--- src/rtl/merlin_ibus_arbiter.sv ---
// rtl/merlin_ibus_arbiter.sv - two-master (fetch/LSU) to one-slave bus arbiter with in-order response routing
//
// Shares one memory bus port between the instruction prefetch master (I) and the
// load/store master (D). D wins contested cycles. After C_STARVE_LIMIT contested
// D grants in a row, the next contested cycle goes to I. A small owner FIFO
// records who issued each outstanding bus request so that the in-order bus
// responses can be steered back to the right master.
//
// Parameters
//   C_OUTSTANDING_X : log2 of owner FIFO depth (max outstanding requests), 1..4
//   C_STARVE_LIMIT  : contested D grants before I is forced through, 1..15
//
// Ports
//   clk_i, reset_i     : clock (rising edge), asynchronous active-low reset
//   clk_en_i           : clock enable, gates every handshake and state update
//   ireq* / irsp*      : instruction master request / response channels
//   dreq* / drsp*      : data master request / response channels
//   breq* / brsp*      : shared bus request / response channels
//
// The request and response paths are both purely combinational. Only the
// owner FIFO and the starvation counter are registered.

module merlin_ibus_arbiter #(
    parameter int C_OUTSTANDING_X = 2,
    parameter int C_STARVE_LIMIT  = 4
) (
    input  logic        clk_i,
    input  logic        reset_i,
    input  logic        clk_en_i,

    // instruction master
    output logic        ireqready_o,
    input  logic        ireqvalid_i,
    input  logic [1:0]  ireqhpl_i,
    input  logic [31:0] ireqaddr_i,
    input  logic        irspready_i,
    output logic        irspvalid_o,
    output logic        irsprerr_o,
    output logic [31:0] irspdata_o,

    // data master
    output logic        dreqready_o,
    input  logic        dreqvalid_i,
    input  logic [1:0]  dreqhpl_i,
    input  logic [31:0] dreqaddr_i,
    input  logic        dreqwr_i,
    input  logic [1:0]  dreqsize_i,
    input  logic [31:0] dreqdata_i,
    input  logic        drspready_i,
    output logic        drspvalid_o,
    output logic        drsprerr_o,
    output logic [31:0] drspdata_o,

    // shared bus
    input  logic        breqready_i,
    output logic        breqvalid_o,
    output logic [1:0]  breqhpl_o,
    output logic [31:0] breqaddr_o,
    output logic        breqwr_o,
    output logic [1:0]  breqsize_o,
    output logic [31:0] breqdata_o,
    output logic        brspready_o,
    input  logic        brspvalid_i,
    input  logic        brsprerr_i,
    input  logic [31:0] brspdata_i
);

    localparam int                       DEPTH      = 1 << C_OUTSTANDING_X;
    localparam logic [C_OUTSTANDING_X:0] LVL_FULL   = {1'b1, {C_OUTSTANDING_X{1'b0}}};
    localparam logic [3:0]               STARVE_LIM = 4'(C_STARVE_LIMIT);

    // owner FIFO: one bit per outstanding request, 0 = I, 1 = D
    logic [DEPTH-1:0]           owner_q;
    logic [C_OUTSTANDING_X-1:0] wp;
    logic [C_OUTSTANDING_X-1:0] rp;
    logic [C_OUTSTANDING_X:0]   lvl;
    logic [3:0]                 starve_q;

    logic can_issue;
    logic grant_i;
    logic grant_d;
    logic push;
    logic pop;
    logic lvl_nz;
    logic head_d;
    logic sel_i;
    logic sel_d;

    // ------------------------------------------------------------------
    // Arbitration
    // ------------------------------------------------------------------
    // A full FIFO blocks issue. A slot freed by a response in this cycle
    // only becomes usable next cycle, which keeps ready off the response path.
    assign can_issue = (lvl != LVL_FULL);

    // The grant depends only on the valids and the registered starve count.
    // A master holding its request therefore keeps its grant until the
    // handshake. The count changes only on a handshake.
    always_comb begin
        grant_i = 1'b0;
        grant_d = 1'b0;
        if (ireqvalid_i && dreqvalid_i) begin
            if (starve_q == STARVE_LIM) begin
                grant_i = 1'b1;
            end else begin
                grant_d = 1'b1;
            end
        end else begin
            grant_i = ireqvalid_i;
            grant_d = dreqvalid_i;
        end
    end

    assign breqvalid_o = can_issue & (ireqvalid_i | dreqvalid_i);
    assign ireqready_o = grant_i & can_issue & breqready_i;
    assign dreqready_o = grant_d & can_issue & breqready_i;

    // ------------------------------------------------------------------
    // Request mux
    // ------------------------------------------------------------------
    // Fetches are always word reads on a word-aligned address.
    always_comb begin
        breqhpl_o  = 2'b00;
        breqaddr_o = 32'h0;
        breqwr_o   = 1'b0;
        breqsize_o = 2'b00;
        breqdata_o = 32'h0;
        if (grant_d) begin
            breqhpl_o  = dreqhpl_i;
            breqaddr_o = dreqaddr_i;
            breqwr_o   = dreqwr_i;
            breqsize_o = dreqsize_i;
            breqdata_o = dreqdata_i;
        end else if (grant_i) begin
            breqhpl_o  = ireqhpl_i;
            breqaddr_o = {ireqaddr_i[31:2], 2'b00};
            breqwr_o   = 1'b0;
            breqsize_o = 2'b10;
            breqdata_o = 32'h0;
        end
    end

    // ------------------------------------------------------------------
    // Response routing
    // ------------------------------------------------------------------
    // With nothing outstanding, any bus response is a slave protocol error.
    // It is neither accepted nor forwarded.
    assign lvl_nz = (lvl != '0);
    assign head_d = owner_q[rp];
    assign sel_i  = lvl_nz & ~head_d;
    assign sel_d  = lvl_nz &  head_d;

    assign brspready_o = (sel_i & irspready_i) | (sel_d & drspready_i);

    assign irspvalid_o = brspvalid_i & sel_i;
    assign irsprerr_o  = brsprerr_i  & sel_i;
    assign irspdata_o  = sel_i ? brspdata_i : 32'h0;

    assign drspvalid_o = brspvalid_i & sel_d;
    assign drsprerr_o  = brsprerr_i  & sel_d;
    assign drspdata_o  = sel_d ? brspdata_i : 32'h0;

    // ------------------------------------------------------------------
    // State
    // ------------------------------------------------------------------
    assign push = breqvalid_o & breqready_i & clk_en_i;
    assign pop  = brspvalid_i & brspready_o & clk_en_i;

    always_ff @(posedge clk_i or negedge reset_i) begin
        if (!reset_i) begin
            owner_q  <= '0;
            wp       <= '0;
            rp       <= '0;
            lvl      <= '0;
            starve_q <= 4'd0;
        end else begin
            if (push) begin
                owner_q[wp] <= grant_d;
                wp          <= wp + 1'b1;
            end
            if (pop) begin
                rp <= rp + 1'b1;
            end
            case ({push, pop})
                2'b10:   lvl <= lvl + 1'b1;
                2'b01:   lvl <= lvl - 1'b1;
                default: lvl <= lvl;
            endcase

            // Only D grants won against a waiting I count toward starvation.
            if (push && grant_i) begin
                starve_q <= 4'd0;
            end else if (push && grant_d && ireqvalid_i && (starve_q < STARVE_LIM)) begin
                starve_q <= starve_q + 4'd1;
            end
        end
    end

endmodule

--- config.mk ---
export PLATFORM = ihp-sg13g2
export DESIGN_NAME = merlin_ibus_arbiter
export DESIGN_NICKNAME = d
export VERILOG_FILES = /design/src/rtl/merlin_ibus_arbiter.sv
export SDC_FILE = /design/constraint.sdc
export NUM_CORES = 1
export LEC_CHECK = 0
export BUFFER_PORTS_ARGS = -buffer_cell sg13g2_buf_4
export CAP_MARGIN = 10
export CORE_ASPECT_RATIO = 0.7
export CORE_MARGIN = 20
export CORE_UTILIZATION = 35
export CTS_BUF_LIST = sg13g2_buf_8
export DETAILED_ROUTE_END_ITERATION = 16
export PLACE_DENSITY = 0.83
export RECOVER_POWER = 50
export SYNTH_ARGS = -nofsm -noshare
export SYNTH_HDL_FRONTEND = slang
export SYNTH_SLANG_ARGS = --single-unit
--- constraint.sdc ---
create_clock -name clk_i -period 1.7 [get_ports clk_i]
set_clock_uncertainty 0.15 [all_clocks]
set_input_delay 0.255 -clock clk_i [delete_from_list [all_inputs] [get_ports clk_i]]
set_output_delay 0.255 -clock clk_i [all_outputs]
set_load 0.02 [all_outputs]
--- ihp-sg13g2_excerpts/config.mk ---
# From ihp-sg13g2/config.mk (excerpt)
# The design's config.mk overrides what is set with ?=.
export DONT_USE_CELLS += \
sg13g2_lgcp_1 \
sg13g2_sighold \
sg13g2_slgcp_1 \
sg13g2_dfrbp_2
export IO_PLACER_V ?= Metal2
export IO_PLACER_H ?= Metal3
export CORE_MARGIN ?= 17.5
export PLACE_DENSITY ?= 0.65
export MIN_ROUTING_LAYER    ?= Metal2
export MAX_ROUTING_LAYER    ?= Metal5
--- ihp-sg13g2_excerpts/tech.lef ---
# From ihp-sg13g2/lef/sg13g2_tech.lef (excerpt)
LAYER Metal2
  TYPE ROUTING ;
  DIRECTION VERTICAL ;
  PITCH 0.48 ;
  WIDTH 0.20 ;
END Metal2
LAYER Metal3
  TYPE ROUTING ;
  DIRECTION HORIZONTAL ;
  PITCH 0.42 ;
  WIDTH 0.20 ;
END Metal3
LAYER Metal4
  TYPE ROUTING ;
  DIRECTION VERTICAL ;
  PITCH 0.48 ;
  WIDTH 0.20 ;
END Metal4
LAYER Metal5
  TYPE ROUTING ;
  DIRECTION HORIZONTAL ;
  PITCH 0.42 ;
  WIDTH 0.20 ;
END Metal5
# From ihp-sg13g2/lef/sg13g2_stdcell.lef (excerpt)
SITE CoreSite
  CLASS CORE ;
  SIZE 0.48 BY 3.78 ;
END CoreSite
--- ihp-sg13g2_excerpts/setRC.tcl ---
# From ihp-sg13g2/setRC.tcl (excerpt)
# kohm/um and pF/um, for estimates until the routed wires are extracted.
set_layer_rc -layer Metal2 -resistance 2.53519E-03 -capacitance 1.69121E-04
set_layer_rc -layer Metal3 -resistance 1.54329E-03 -capacitance 1.82832E-04
set_layer_rc -layer Metal4 -resistance 6.31424E-04 -capacitance 1.66454E-04
set_layer_rc -layer Metal5 -resistance 6.84051E-04 -capacitance 8.57431E-05
set_wire_rc -signal -resistance 2.07259E-03 -capacitance 1.73072E-04
set_wire_rc -clock -resistance 2.48603E-03 -capacitance 1.44812E-04
--- ihp-sg13g2_excerpts/cells.lib ---
/* An excerpt, not the whole library; the values are those that the flow read. It holds, for a
   selection of cell families, the type with the most total area after synthesis of the first run.
   It also covers part of the worst setup path after synthesis of the first run. Delay tables are
   given for some arcs of that path, cut to the rows and columns near its slews and loads.
   Everything else is left out. */
/* ihp-sg13g2/lib/sg13g2_stdcell_typ_1p20V_25C.lib */
library (sg13g2_stdcell_typ_1p20V_25C) {
  delay_model : table_lookup;
  capacitive_load_unit (1,pf);
  leakage_power_unit : "1pW";
  time_unit : "1ns";
  voltage_unit : "1V";
  nom_temperature : 25;
  nom_voltage : 1.2;
  operating_conditions (sg13g2_stdcell_typ_1p20V_25C) {
    process : 1;
    temperature : 25;
    voltage : 1.2;
  }
  lu_table_template (TIMING_DELAY_7x7ds1) {
    variable_1 : input_net_transition;
    variable_2 : total_output_net_capacitance;
  }
  cell (sg13g2_and2_1) {
    area : 9.072;
    cell_leakage_power : 137.61;
    pin (X) {
      direction : "output";
      function : "(A*B)";
    }
    pin (A) {
      direction : "input";
      capacitance : 0.00254256;
      rise_capacitance : 0.00254437;
      fall_capacitance : 0.00254074;
    }
    pin (B) {
      direction : "input";
      capacitance : 0.00253612;
      rise_capacitance : 0.0025895;
      fall_capacitance : 0.00248274;
    }
  }
  cell (sg13g2_buf_1) {
    area : 7.2576;
    cell_leakage_power : 110.317;
    pin (X) {
      direction : "output";
      function : "A";
    }
    pin (A) {
      direction : "input";
      capacitance : 0.00226339;
      rise_capacitance : 0.00229273;
      fall_capacitance : 0.00223405;
    }
  }
  cell (sg13g2_buf_2) {
    area : 9.072;
    pin (X) {
      direction : "output";
      function : "A";
      timing () {
        related_pin : "A";
        timing_sense : positive_unate;
        timing_type : combinational;
        cell_fall (TIMING_DELAY_7x7ds1) {
          index_1 ("0.0186, 0.0966, 0.174");
          index_2 ("0.001, 0.0468");
          values ( \
            "0.0610477, 0.122568", \
            "0.0973287, 0.160149", \
            "0.121182, 0.185907" \
          );
        }
      }
    }
    pin (A) {
      direction : "input";
      capacitance : 0.00261926;
      rise_capacitance : 0.002663;
      fall_capacitance : 0.00257552;
    }
  }
  cell (sg13g2_dfrbpq_1) {
    area : 48.9888;
    cell_leakage_power : 510.516;
    pin (Q) {
      direction : "output";
      function : "IQ";
    }
    pin (CLK) {
      direction : "input";
      capacitance : 0.00276968;
      rise_capacitance : 0.00296935;
      fall_capacitance : 0.00253673;
    }
    pin (D) {
      direction : "input";
      capacitance : 0.00141962;
      rise_capacitance : 0.00140953;
      fall_capacitance : 0.00142972;
    }
    pin (RESET_B) {
      direction : "input";
      capacitance : 0.00508666;
      rise_capacitance : 0.00509659;
      fall_capacitance : 0.00507838;
    }
    ff (IQ,IQN) {
      clear : "RESET_B'";
      clocked_on : "CLK";
      next_state : "D";
    }
  }
  cell (sg13g2_nand2_1) {
    area : 7.2576;
    cell_leakage_power : 81.2456;
    pin (Y) {
      direction : "output";
      function : "!(A*B)";
    }
    pin (A) {
      direction : "input";
      capacitance : 0.00288593;
      rise_capacitance : 0.00292764;
      fall_capacitance : 0.00284422;
    }
    pin (B) {
      direction : "input";
      capacitance : 0.00297812;
      rise_capacitance : 0.00309603;
      fall_capacitance : 0.0028602;
    }
  }
  cell (sg13g2_nand2b_1) {
    area : 9.072;
    pin (Y) {
      direction : "output";
      function : "!(!A_N*B)";
      timing () {
        related_pin : "B";
        timing_sense : negative_unate;
        timing_type : combinational;
        cell_fall (TIMING_DELAY_7x7ds1) {
          index_1 ("0.0186, 0.0966");
          index_2 ("0.001, 0.0234");
          values ( \
            "0.0378554, 0.132506", \
            "0.0611691, 0.167966" \
          );
        }
      }
    }
    pin (A_N) {
      direction : "input";
      capacitance : 0.00224218;
      rise_capacitance : 0.0022721;
      fall_capacitance : 0.00221226;
    }
    pin (B) {
      direction : "input";
      capacitance : 0.00302537;
      rise_capacitance : 0.00314371;
      fall_capacitance : 0.00290704;
    }
  }
  cell (sg13g2_nor2_1) {
    area : 7.2576;
    pin (Y) {
      direction : "output";
      function : "!(A+B)";
      timing () {
        related_pin : "B";
        timing_sense : negative_unate;
        timing_type : combinational;
        cell_fall (TIMING_DELAY_7x7ds1) {
          index_1 ("0.0966, 0.174");
          index_2 ("0.001, 0.0234, 0.039");
          values ( \
            "0.0431965, 0.119781, 0.157191", \
            "0.0545436, 0.154157, 0.198188" \
          );
        }
      }
    }
    pin (A) {
      direction : "input";
      capacitance : 0.00304068;
      rise_capacitance : 0.00301218;
      fall_capacitance : 0.00306918;
    }
    pin (B) {
      direction : "input";
      capacitance : 0.00291906;
      rise_capacitance : 0.00299277;
      fall_capacitance : 0.00284534;
    }
  }
  cell (sg13g2_nor3_1) {
    area : 9.072;
    pin (Y) {
      direction : "output";
      function : "!(A+B+C)";
      timing () {
        related_pin : "B";
        timing_sense : negative_unate;
        timing_type : combinational;
        cell_rise (TIMING_DELAY_7x7ds1) {
          index_1 ("0.0186, 0.0966");
          index_2 ("0.001, 0.0234");
          values ( \
            "0.0713288, 0.270165", \
            "0.0964829, 0.298894" \
          );
        }
      }
    }
    pin (A) {
      direction : "input";
      capacitance : 0.00301098;
      rise_capacitance : 0.00297013;
      fall_capacitance : 0.00305182;
    }
    pin (B) {
      direction : "input";
      capacitance : 0.00302226;
      rise_capacitance : 0.00301265;
      fall_capacitance : 0.00303188;
    }
    pin (C) {
      direction : "input";
      capacitance : 0.00289876;
      rise_capacitance : 0.00297618;
      fall_capacitance : 0.00282134;
    }
  }
  cell (sg13g2_nor4_1) {
    area : 10.8864;
    pin (Y) {
      direction : "output";
      function : "!(A+B+C+D)";
      timing () {
        related_pin : "D";
        timing_sense : negative_unate;
        timing_type : combinational;
        cell_rise (TIMING_DELAY_7x7ds1) {
          index_1 ("0.0186, 0.0966, 0.174");
          index_2 ("0.001, 0.0234, 0.039");
          values ( \
            "0.0712824, 0.340684, 0.524092", \
            "0.0957404, 0.36616, 0.550425", \
            "0.114737, 0.393262, 0.577371" \
          );
        }
      }
    }
    pin (A) {
      direction : "input";
      capacitance : 0.00298675;
      rise_capacitance : 0.0029524;
      fall_capacitance : 0.00302109;
    }
    pin (B) {
      direction : "input";
      capacitance : 0.003003;
      rise_capacitance : 0.00299387;
      fall_capacitance : 0.00301212;
    }
    pin (C) {
      direction : "input";
      capacitance : 0.00297233;
      rise_capacitance : 0.00298617;
      fall_capacitance : 0.00295848;
    }
    pin (D) {
      direction : "input";
      capacitance : 0.00283259;
      rise_capacitance : 0.00292446;
      fall_capacitance : 0.00274073;
    }
  }
  cell (sg13g2_o21ai_1) {
    area : 9.072;
    cell_leakage_power : 126.64;
    pin (Y) {
      direction : "output";
      function : "!((A1+A2)*B1)";
    }
    pin (A1) {
      direction : "input";
      capacitance : 0.00337155;
      rise_capacitance : 0.00346418;
      fall_capacitance : 0.00327892;
    }
    pin (A2) {
      direction : "input";
      capacitance : 0.0033406;
      rise_capacitance : 0.00352754;
      fall_capacitance : 0.00315366;
    }
    pin (B1) {
      direction : "input";
      capacitance : 0.00320963;
      rise_capacitance : 0.00329962;
      fall_capacitance : 0.00311964;
    }
  }
}
The excerpt's cells in the synthesized netlist of the first run.
Cells by type: and2_1 (count 105, area of all instances 952.6 µm²); dfrbpq_1 (count 15, area of all instances 734.8 µm²); nand2_1 (count 68, area of all instances 493.5 µm²); o21ai_1 (count 41, area of all instances 372.0 µm²); buf_1 (count 16, area of all instances 116.1 µm²); buf_2 (count 8, area of all instances 72.6 µm²); nor2_1 (count 8, area of all instances 58.1 µm²); nor3_1 (count 6, area of all instances 54.4 µm²); nand2b_1 (count 3, area of all instances 27.2 µm²); nor4_1 (count 1, area of all instances 10.9 µm²); types not in the excerpt (15) (count 44, area of all instances 515.2 µm²); total (count 315, area of all instances 3407.4 µm²).

Worst setup path after synthesis of the first run, arc by arc. Ideal clock, no wire load.

Kind: input -> output. Arrival at the input port: 0.2550 ns.

Arcs: nand2b_1 (pins B -> Y, edge in and out rise -> fall, input slew 0.0000 ns, load 0.0027 pF, cell delay 0.0394 ns); nor4_1 (pins D -> Y, edge in and out fall -> rise, input slew 0.0324 ns, load 0.0053 pF, cell delay 0.1269 ns); nor2_1 (pins B -> Y, edge in and out rise -> fall, input slew 0.1507 ns, load 0.0026 pF, cell delay 0.0576 ns); buf_2 (pins A -> X, edge in and out fall -> fall, input slew 0.0395 ns, load 0.0187 pF, cell delay 0.0947 ns); buf_2 (pins A -> X, edge in and out fall -> fall, input slew 0.0419 ns, load 0.0272 pF, cell delay 0.1073 ns); buf_2 (pins A -> X, edge in and out fall -> fall, input slew 0.0541 ns, load 0.0254 pF, cell delay 0.1106 ns); nor3_1 (pins B -> Y, edge in and out fall -> rise, input slew 0.0518 ns, load 0.0200 pF, cell delay 0.2520 ns).

Data arrival time: 1.0436 ns. Required time: 1.2950 ns. Setup slack: 0.2514 ns.

==> flow_summary.yaml, run 1 <==
outcome:
  status: "complete, no violations"
yosys:
  syn-cell-area_um2: 3407
  syn_inst: 315
  netlist_top_cells_area: "and2_1 28%, dfrbpq_1 22%, nand2_1 14%"
  synth_nets: 460
  ys_top_cells_by_count: "105 x and2_1, 68 x nand2_1, 41 x o21ai_1"
  ys_types: 25
  yosysMostFrequentCell: "and2_1"
  ys_ff_latch: 15
  synthFlopType: "dfrbpq_1"
  yosysTopAreaCell: "and2_1"
  synth_warnings: 1
  avgSynthCellArea_um2: 10.82
  synth_top_cell_area_share_pct: 27.96
  ys_seq_area_share_pct: 21.57
finish:
  area_growth_pct: 130.7
  nFillCells: 373
  multi_input_area_um2: 2433
  fin_util_pct: 84.20
  fin_nets: 773
  n_antenna_cell: 0
  drive_gt1_share_pct: 48.96
  stdcell_count: 627
  ff_latch_area_um2: 734.8
sta:
  hold_viol_final: 0
  tightestPinTransition_ps: 262.3
  slew_headroom_pct: 89.54
  drv_fanout: 0
  setup_violations: 0
  fin_crit_ps: 1623
  report.final.slew_viol_count: 0
  period_share_pct: 95.45
  clock.fmax_mhz: 616.3
clocking:
  clk_latency_ps: 140
  cts-hold-fix-buffers: 0
  cts_sinks: 15
  cts_max_level: 2
  path_clk_slew_ps: 20
  cts-buffers-inserted: 5
  cts_tree: "built"
  cts-root-buf: "buf_8"
  cts_buffer_depth: 2
die:
  die-area_um2: 19350
  die_y_um: 122.6
  tapcell.inserted: 0
  start_util_pct: 36.50
  core_um2: 9335
  std_cell_rows: 21
  die_w_um: 157.9
  ios: 286
run:
  cap_violations: 0
pwr:
  p_leak_nw: 192.2
  p_int_mw: 2.755
  p_clk_share_pct: 6.9
  peakVddDrop_uv: 14380
  p_comb_share_pct: 76.2
  power_density_nw_per_um2: 598.3
  seq_power_share_pct: 16.9
  p_switching_mw: 1.947
  switching_share_pct: 41.40
place:
  globalplace.congestion: 0.6240
  portBuffers: 283
  place_inst: 616
  dp_hpwl_um: 17770
drt:
  wl_um: 19430
  postRouteAntennaNets: 0
  num_vias: 3342
  first_pass_iters: 4
  dr.first_iter.drc_count: 148
  via_per_inst: 5.330
  post_drt_wl_per_cell_um: 30.98
  drc: 0
setup_path:
  cp-end-kind: "output port"
  cp_data_arrival_time_ps: 1220
  crit_required_ps: 1290
  cp-start-kind: "flip-flop"
  critical_path_peak_fanout: 8
  worstSetupPathType: "flip-flop to output port"
global_routing:
  grt_overflow_total: 0
  grt_pass1_vias: 3137
  grt_use_total_pct: 13.14
  grt_pass1_wl_um: 27010
  antenna_found_initial: 0
  grt_max_degree: 9
hold_path:
  worstHoldPathType: "flip-flop to flip-flop"
[cell families after synthesis]
logic type                after synthesis  synth area share, %
AOI/OAI and AO/OA                      47                12.94
buffers and inverters                  35                7.295
muxes                                   8                4.899
DFF                                    15                21.57
and+or+nand+nor                       204                50.75
xor gates and xnor gates                6                2.556
[registers in the layout (all words and copies together) (netlist names)]
name      cells
owner_q       4
starve_q      4
lvl           3
rp            2
wp            2
[worst max-delay path, stage by stage (launching register included)]
cell,delay (ps)
dfrbpq_1,220
mux4_1,270
nor2_1,100
buf_4,130
buf_2,120
and2_1,120
buf_4,110
[power by group through the flow]
stage	Combinational [mW]	Clock [mW]	Sequential (mW)
after floorplan	1.63	0	0.762
final	3.58	0.326	0.794
after CTS	3.48	0.326	0.791
after global routing	3.76	0.341	0.803
after global placement	3.38	0	0.783
after detailed placement	3.45	0	0.790
[metal layers]
layer | wire length, um | track usage [%] | part of all wire, % | vias up
Metal1 | - | - | - | 1636
Metal4 | 982 | 0.4809 | 5.1 | 2
Metal5 | 14 | 0 | 0.072 | -
Metal2 | 12250 | 39.02 | 63 | 1580
Metal3 | 6179 | 15.44 | 32 | 124
[worst paths after layout]
check                                        from                       to  slack [ps]  cells after the start
worst min-delay path            rp[1]$_DFFE_PN0P_        rp[1]$_DFFE_PN0P_         150                      1
min in group asynchronous                 reset_i   owner_q[2]$_DFFE_PN0P_         330                      1
max in group asynchronous                 reset_i  starve_q[2]$_DFFE_PN0P_         770                      2
worst max-delay path            rp[0]$_DFFE_PN0P_            irspdata_o[1]          80                      6
worst min register to register  rp[1]$_DFFE_PN0P_        rp[1]$_DFFE_PN0P_         150                      1
worst max register to register  rp[0]$_DFFE_PN0P_       lvl[0]$_DFFE_PN0P_         230                      6
[metrics by stage]
step / TNS, ps / power (mW) / setup slack [ps] / hold slack (ps) / instance area, um^2
after floorplan: 0 / 2.393 / 251.4 / 112.0 / 3407
after global placement: 0 / 4.164 / 55.52 / 136.5 / 7675
after detailed placement: -0.7113 / 4.241 / -0.7113 / 139.8 / 7675
after CTS: 0 / 4.602 / 10.14 / 146.3 / 7818
after global routing: -9.591 / 4.901 / -9.591 / 160.4 / 7860
final: 0 / 4.702 / 77.30 / 151.2 / 7860
[what timing repair did]
item	in CTS	in global routing
setup buffers	0	5
setup endpoints to repair	21	34
endpoints found under the hold margin	0	0
gates resized for setup	4	7
pin swaps	0	1
[layout by cell type (no fill, tap or decap)]
cell type,netlist,routed
a21oi_1,1,1
and2_1,105,105
nand4_1,2,2
nand2b_1,3,3
buf_2,8,12
nand2_1,68,68
inv_1,11,12
nor2_2,2,1
mux2_1,6,7
or2_1,3,3
buf_8,0,6
nor3_1,6,6
mux4_1,1,1
buf_4,0,286
nand3_1,3,3
a21o_1,3,3
o21ai_1,41,41
xnor2_1,5,5
nand3b_1,2,2
a22oi_1,2,2
buf_1,16,31
dfrbpq_1,15,15
xor2_1,1,1
nor2_1,8,9
nor4_2,0,1
nor2b_2,0,1
[layout make-up]
| cell class | instances | area share [%] |
|---|---|---|
| timing repair buffer | 330 | 57.36 |
| multi-input combinational | 265 | 30.96 |
| sequential | 15 | 9.349 |
| clock buffer | 5 | 1.500 |
| inverter | 11 | 0.7618 |
| clock inverter | 1 | 0.06925 |
(Power assumes the default switching activity.)
==> inputs of run 2 (changes only) <==
==> config.mk (replaced) <==
export PLATFORM = ihp-sg13g2
export DESIGN_NAME = merlin_ibus_arbiter
export DESIGN_NICKNAME = d
export VERILOG_FILES = /design/src/rtl/merlin_ibus_arbiter.sv
export SDC_FILE = /design/constraint.sdc
export NUM_CORES = 1
export LEC_CHECK = 0
export CAP_MARGIN = 10
export CORE_ASPECT_RATIO = 0.7
export CORE_MARGIN = 20
export CORE_UTILIZATION = 52
export CTS_BUF_LIST = sg13g2_buf_8
export DETAILED_ROUTE_END_ITERATION = 16
export DONT_BUFFER_PORTS = 1
export PLACE_DENSITY = 0.67
export RECOVER_POWER = 50
export SLEW_MARGIN = 20
export SYNTH_ARGS = -nofsm -noshare
export SYNTH_HDL_FRONTEND = slang
export SYNTH_SLANG_ARGS = --single-unit
==> flow_summary.yaml, run 2 (synthesized netlist as in run 1, its figures left out) <==
outcome:
  status: "complete, no violations"
place:
  pre_cts_ws_ps: 65.19
  dp_hpwl_um: 11260
  globalplace.congestion: 0.7564
  portBuffers: 0
finish:
  top_regs: "owner_q: 4 flops, starve_q: 4 flops, lvl: 3 flops"
  final_cell_mix: "95 x and2_1, 68 x nand2_1, 41 x o21ai_1"
  n_antenna_cell: 0
  fin_nets: 496
  final_common_cell: "and2_1"
  area_growth_pct: 12.35
  drive_gt1_share_pct: 12.57
setup_path:
  r2r_cells: 5
  r2r-start: "rp[0]$_DFFE_PN0P_"
  setup.worst_path.end: "breqaddr_o[9]"
  rrSetupSlack_ps: 300
  critical_path_peak_fanout: 8
  crit_required_ps: 1290
  cp-start-kind: "flip-flop"
  cp_data_arrival_time_ps: 1210
  reg2reg_to: "lvl[0]$_DFFE_PN0P_"
  cp-end-kind: "output port"
  cp-startpoint: "starve_q[3]$_DFFE_PN0P_"
  worstSetupPathType: "flip-flop to output port"
clocking:
  path_clk_slew_ps: 20
  cts_buffer_depth: 2
  cts-buffers-inserted: 5
  postCtsSetupBuffers: 0
  cts-hold-fix-buffers: 0
  cts_sinks: 15
  cts-root-buf: "buf_8"
  cts_tree: "built"
  clk_latency_ps: 140
  cts_max_level: 2
drt:
  metal3_length_um: 5432
  first_pass_iters: 4
  wl_um: 12570
  wl_metal2_um: 6869
  drc: 0
  postRouteAntennaNets: 0
  post_drt_wl_per_cell_um: 35.91
  wl_metal4_um: 268
  num_vias: 2092
  dr.first_iter.drc_count: 86
  via_per_inst: 5.977
global_routing:
  grt_overflow_total: 0
  grt_use_total_pct: 10.83
  grt_pass1_wl_um: 16760
  grt_max_degree: 39
  grt_pass1_vias: 2032
  antenna_found_initial: 0
run:
  cap_violations: 0
pwr:
  p_comb_share_pct: 64.1
  power_density_nw_per_um2: 804.7
  peakVddDrop_uv: 13930
  p_switching_mw: 1.499
  p_clk_share_pct: 10.3
  p_leak_nw: 170.7
  power_mw: 3.081
  seq_power_share_pct: 25.6
  switching_share_pct: 48.66
  p_int_mw: 1.582
die:
  core_um2: 6200
  std_cell_rows: 17
  tapcell.inserted: 0
  die-area_um2: 14730
  ios: 286
  die_w_um: 136.8
  die_y_um: 107.7
  start_util_pct: 54.96
sta:
  drv_fanout: 0
  hold_viol_final: 0
  rsz0062_at_grt: "true"
  setup_ws_ps: 85.34
  slew_headroom_pct: 86.18
  report.final.slew_viol_count: 0
  setup_violations: 0
  period_share_pct: 94.98
  clock.fmax_mhz: 619.3
  fin_crit_ps: 1615
  tightestPinTransition_ps: 346.4
hold_path:
  worstHoldPathType: "primary input to asynchronous set/reset pin"
[run 2: changes by cell type in the layout (fill, tap and decap cells not counted), sizes merged]
| cell | before | now |
|---|---|---|
| buf | 335 | 58 |
[run 2: layout make-up]
cell class,count,area (um^2)
clock buffer,5,117.9
sequential,15,734.8
fill,347,2371
inverter,11,59.88
timing repair buffer,53,455.4
clock inverter,1,5.443
multi-input combinational,265,2455
[run 2: power by group through the flow]
stage | logic (mW) | clock network (mW) | registers [mW]
after floorplan | 1.63 | 0 | 0.762
after global placement | 1.96 | 0 | 0.784
after detailed placement | 1.97 | 0 | 0.789
after CTS | 1.99 | 0.321 | 0.787
after global routing | 2.12 | 0.341 | 0.803
final | 1.98 | 0.316 | 0.788
[run 2: critical path, stage by stage, from the launching register on]
cell and delay [ps]:
dfrbpq_1 190, nand2b_1 110, nor4_2 140, nor2_2 70
buf_8 90, buf_1 100, buf_1 130, o21ai_1 110
buf_2 120
[run 2: routing by layer]
layer	global-route usage, %	part of all wire, %	vias up
Metal3	16.84	43	44
Metal2	27.90	55	971
Metal1	-	-	1077
Metal5	0	0	-
Metal4	0	2.1	0
[run 2: worst min-delay path by stage]
stage	startpoint	to	slack [ps]	depth (start not counted)
global route	reset_i	starve_q[0]$_DFFE_PN0P_	60	0
detailed placement	starve_q[2]$_DFFE_PN0P_	starve_q[2]$_DFFE_PN0P_	150	2
global placement	rp[1]$_DFFE_PN0P_	rp[1]$_DFFE_PN0P_	130	1
finish	reset_i	starve_q[0]$_DFFE_PN0P_	70	0
CTS	reset_i	starve_q[0]$_DFFE_PN0P_	70	0
floorplan	starve_q[3]$_DFFE_PN0P_	starve_q[3]$_DFFE_PN0P_	110	2
[run 2: per-stage QoR]
stage / hold slack, ps / instance area (um^2) / utilization (%) / TNS, ps / instances
5_1_grt: 63.13 / 3828 / 61.75 / -39.90 / 350
2_1_floorplan: 112.0 / 3407 / - / 0 / 315
4_1_cts: 70.09 / 3801 / 61.31 / 0 / 350
3_5_place_dp: 147.0 / 3654 / 58.94 / 0 / 344
6_report: 66.67 / 3828 / 61.75 / 0 / 350
3_3_place_gp: 129.4 / 3654 / 58.94 / 0 / 344
[run 2: what timing repair did]
action,CTS,global route
endpoints found under the setup margin,16,59
gates resized for setup,8,15
pin swaps,0,3
==> inputs of run 3 (changes only) <==
--- a/config.mk
+++ b/config.mk
@@ -7,7 +7,7 @@
 export LEC_CHECK = 0
 export CAP_MARGIN = 10
 export CORE_ASPECT_RATIO = 0.7
-export CORE_MARGIN = 20
+export CORE_MARGIN = 18
 export CORE_UTILIZATION = 52
 export CTS_BUF_LIST = sg13g2_buf_8
 export DETAILED_ROUTE_END_ITERATION = 16
==> flow_summary.yaml, run 3 (synthesized netlist as in run 1, its figures left out) <==
clocking:
  clk_latency_ps: 140
  cts-buffers-inserted: 5
  cts_tree: "built"
  cts-hold-fix-buffers: 0
  cts_max_level: 2
  cts-root-buf: "buf_8"
  cts_buffer_depth: 2
  cts_sinks: 15
  path_clk_slew_ps: 20
pwr:
  power_density_nw_per_um2: 834.6
  p_leak_nw: 166.0
  peakVddDrop_uv: 9452
place:
  globalplace.congestion: 0.6529
  portBuffers: 0
  dp_hpwl_um: 10260
die:
  ios: 286
  die_y_um: 103.7
  std_cell_rows: 17
  core_um2: 6200
  die_w_um: 132.8
  start_util_pct: 54.96
  tapcell.inserted: 0
  die-area_um2: 13770
setup_path:
  critical_path_peak_fanout: 8
  worstSetupPathType: "flip-flop to output port"
  cp-end-kind: "output port"
  cp-start-kind: "flip-flop"
  cp-startpoint: "rp[0]$_DFFE_PN0P_"
  crit_required_ps: 1290
  r2r-start: "rp[0]$_DFFE_PN0P_"
  cp_data_arrival_time_ps: 1190
global_routing:
  grt_pass1_wl_um: 16140
  grt_pass1_vias: 2128
  antenna_found_initial: 0
  grt_overflow_total: 0
  grt_use_total_pct: 10.50
  grt_max_degree: 39
drt:
  postRouteAntennaNets: 0
  first_pass_iters: 4
  post_drt_wl_per_cell_um: 32.41
  wl_um: 11510
  dr.first_iter.drc_count: 123
  num_vias: 2104
  drc: 0
  via_per_inst: 5.927
sta:
  report.final.slew_viol_count: 0
  rsz0062_at_grt: "false"
  fin_crit_ps: 1599
  drv_fanout: 0
  finalSetupTns_ps: 0
  slew_headroom_pct: 89.37
  setup_violations: 0
  tightestPinTransition_ps: 266.6
  hold_viol_final: 0
  period_share_pct: 94.07
  clock.fmax_mhz: 625.3
finish:
  n_antenna_cell: 0
  final_cell_mix: "96 x and2_1, 68 x nand2_1, 41 x o21ai_1"
  fin_nets: 501
  fin_util_pct: 63.04
  drive_gt1_share_pct: 12.96
  area_growth_pct: 14.70
  final_common_cell: "and2_1"
  top_regs: "owner_q: 4 flops, starve_q: 4 flops, lvl: 3 flops"
outcome:
  status: "complete, no violations"
hold_path:
  worstHoldPathType: "primary input to asynchronous set/reset pin"
run:
  cap_violations: 0
==> run 3: changes by cell type in the layout (fill, tap and decap cells not counted) <==
cell	change
and2_1	+1
and2_2	-1
buf_1	+3
buf_2	-1
buf_4	+1
buf_8	+2
nor3_1	-1
nor3_2	+1
==> run 3: worst max-delay path, cell delays in order, from the launching register on <==
cell and delay, ps:
dfrbpq_1 220, mux4_1 290, nor2_2 120, buf_8 110, buf_1 140, and2_1 190
==> run 3: what timing repair did <==
item | CTS | global route
endpoints found under the setup margin | 47 | 47
gates resized for setup | 3 | 12
pin swaps | 0 | 2
setup buffers | 0 | 6
==> run 3: path summary, 6_finish.rpt <==
check | cells after the start | end | slack, ps
min reg2reg | 2 | starve_q[3]$_DFFE_PN0P_ | 140
max reg2reg | 5 | lvl[0]$_DFFE_PN0P_ | 290
max | 5 | irspdata_o[8] | 100
max in group asynchronous | 0 | wp[0]$_DFFE_PN0P_ | 1310
min in group clk_i | 2 | rp[0]$_DFFE_PN0P_ | 100
min | 0 | starve_q[2]$_DFFE_PN0P_ | 60
==> run 3: stage by stage <==
step           setup slack [ps]  total power [mW]  std cells  cell area [um^2]  hold WS (ps)
5_1_grt                   28.74             3.458        355              3908         59.42
3_3_place_gp              106.8             2.852        343              3707         125.1
4_1_cts                   34.83             3.209        349              3841         65.92
3_5_place_dp              76.24             2.868        343              3707         127.6
6_report                  100.8             3.262        355              3908         63.13
2_1_floorplan             251.4             2.393        315              3407         112.0
==> run 3: area by class of cell <==
class                   instances  area [um^2]
clock inverters                 1        5.443
clock buffers                   5        117.9
inverters                      11        59.88
flip-flops and latches         15        734.8
fillers                       347         2292
multi-input cells             265         2460
repair buffers                 58        529.8
==> run 3: power breakdown <==
part	switching, mW	internal (mW)
clock network	0.104	0.218
logic	1.34	0.809
registers	0.0950	0.697
==> run 3: routing by layer <==
layer / track usage [%] / routed length, um / up-vias
Metal5: 0 / 0 / -
Metal4: 0 / 192 / 0
Metal1: - / - / 1086
Metal2: 26.80 / 6291 / 979
Metal3: 16.52 / 5022 / 39
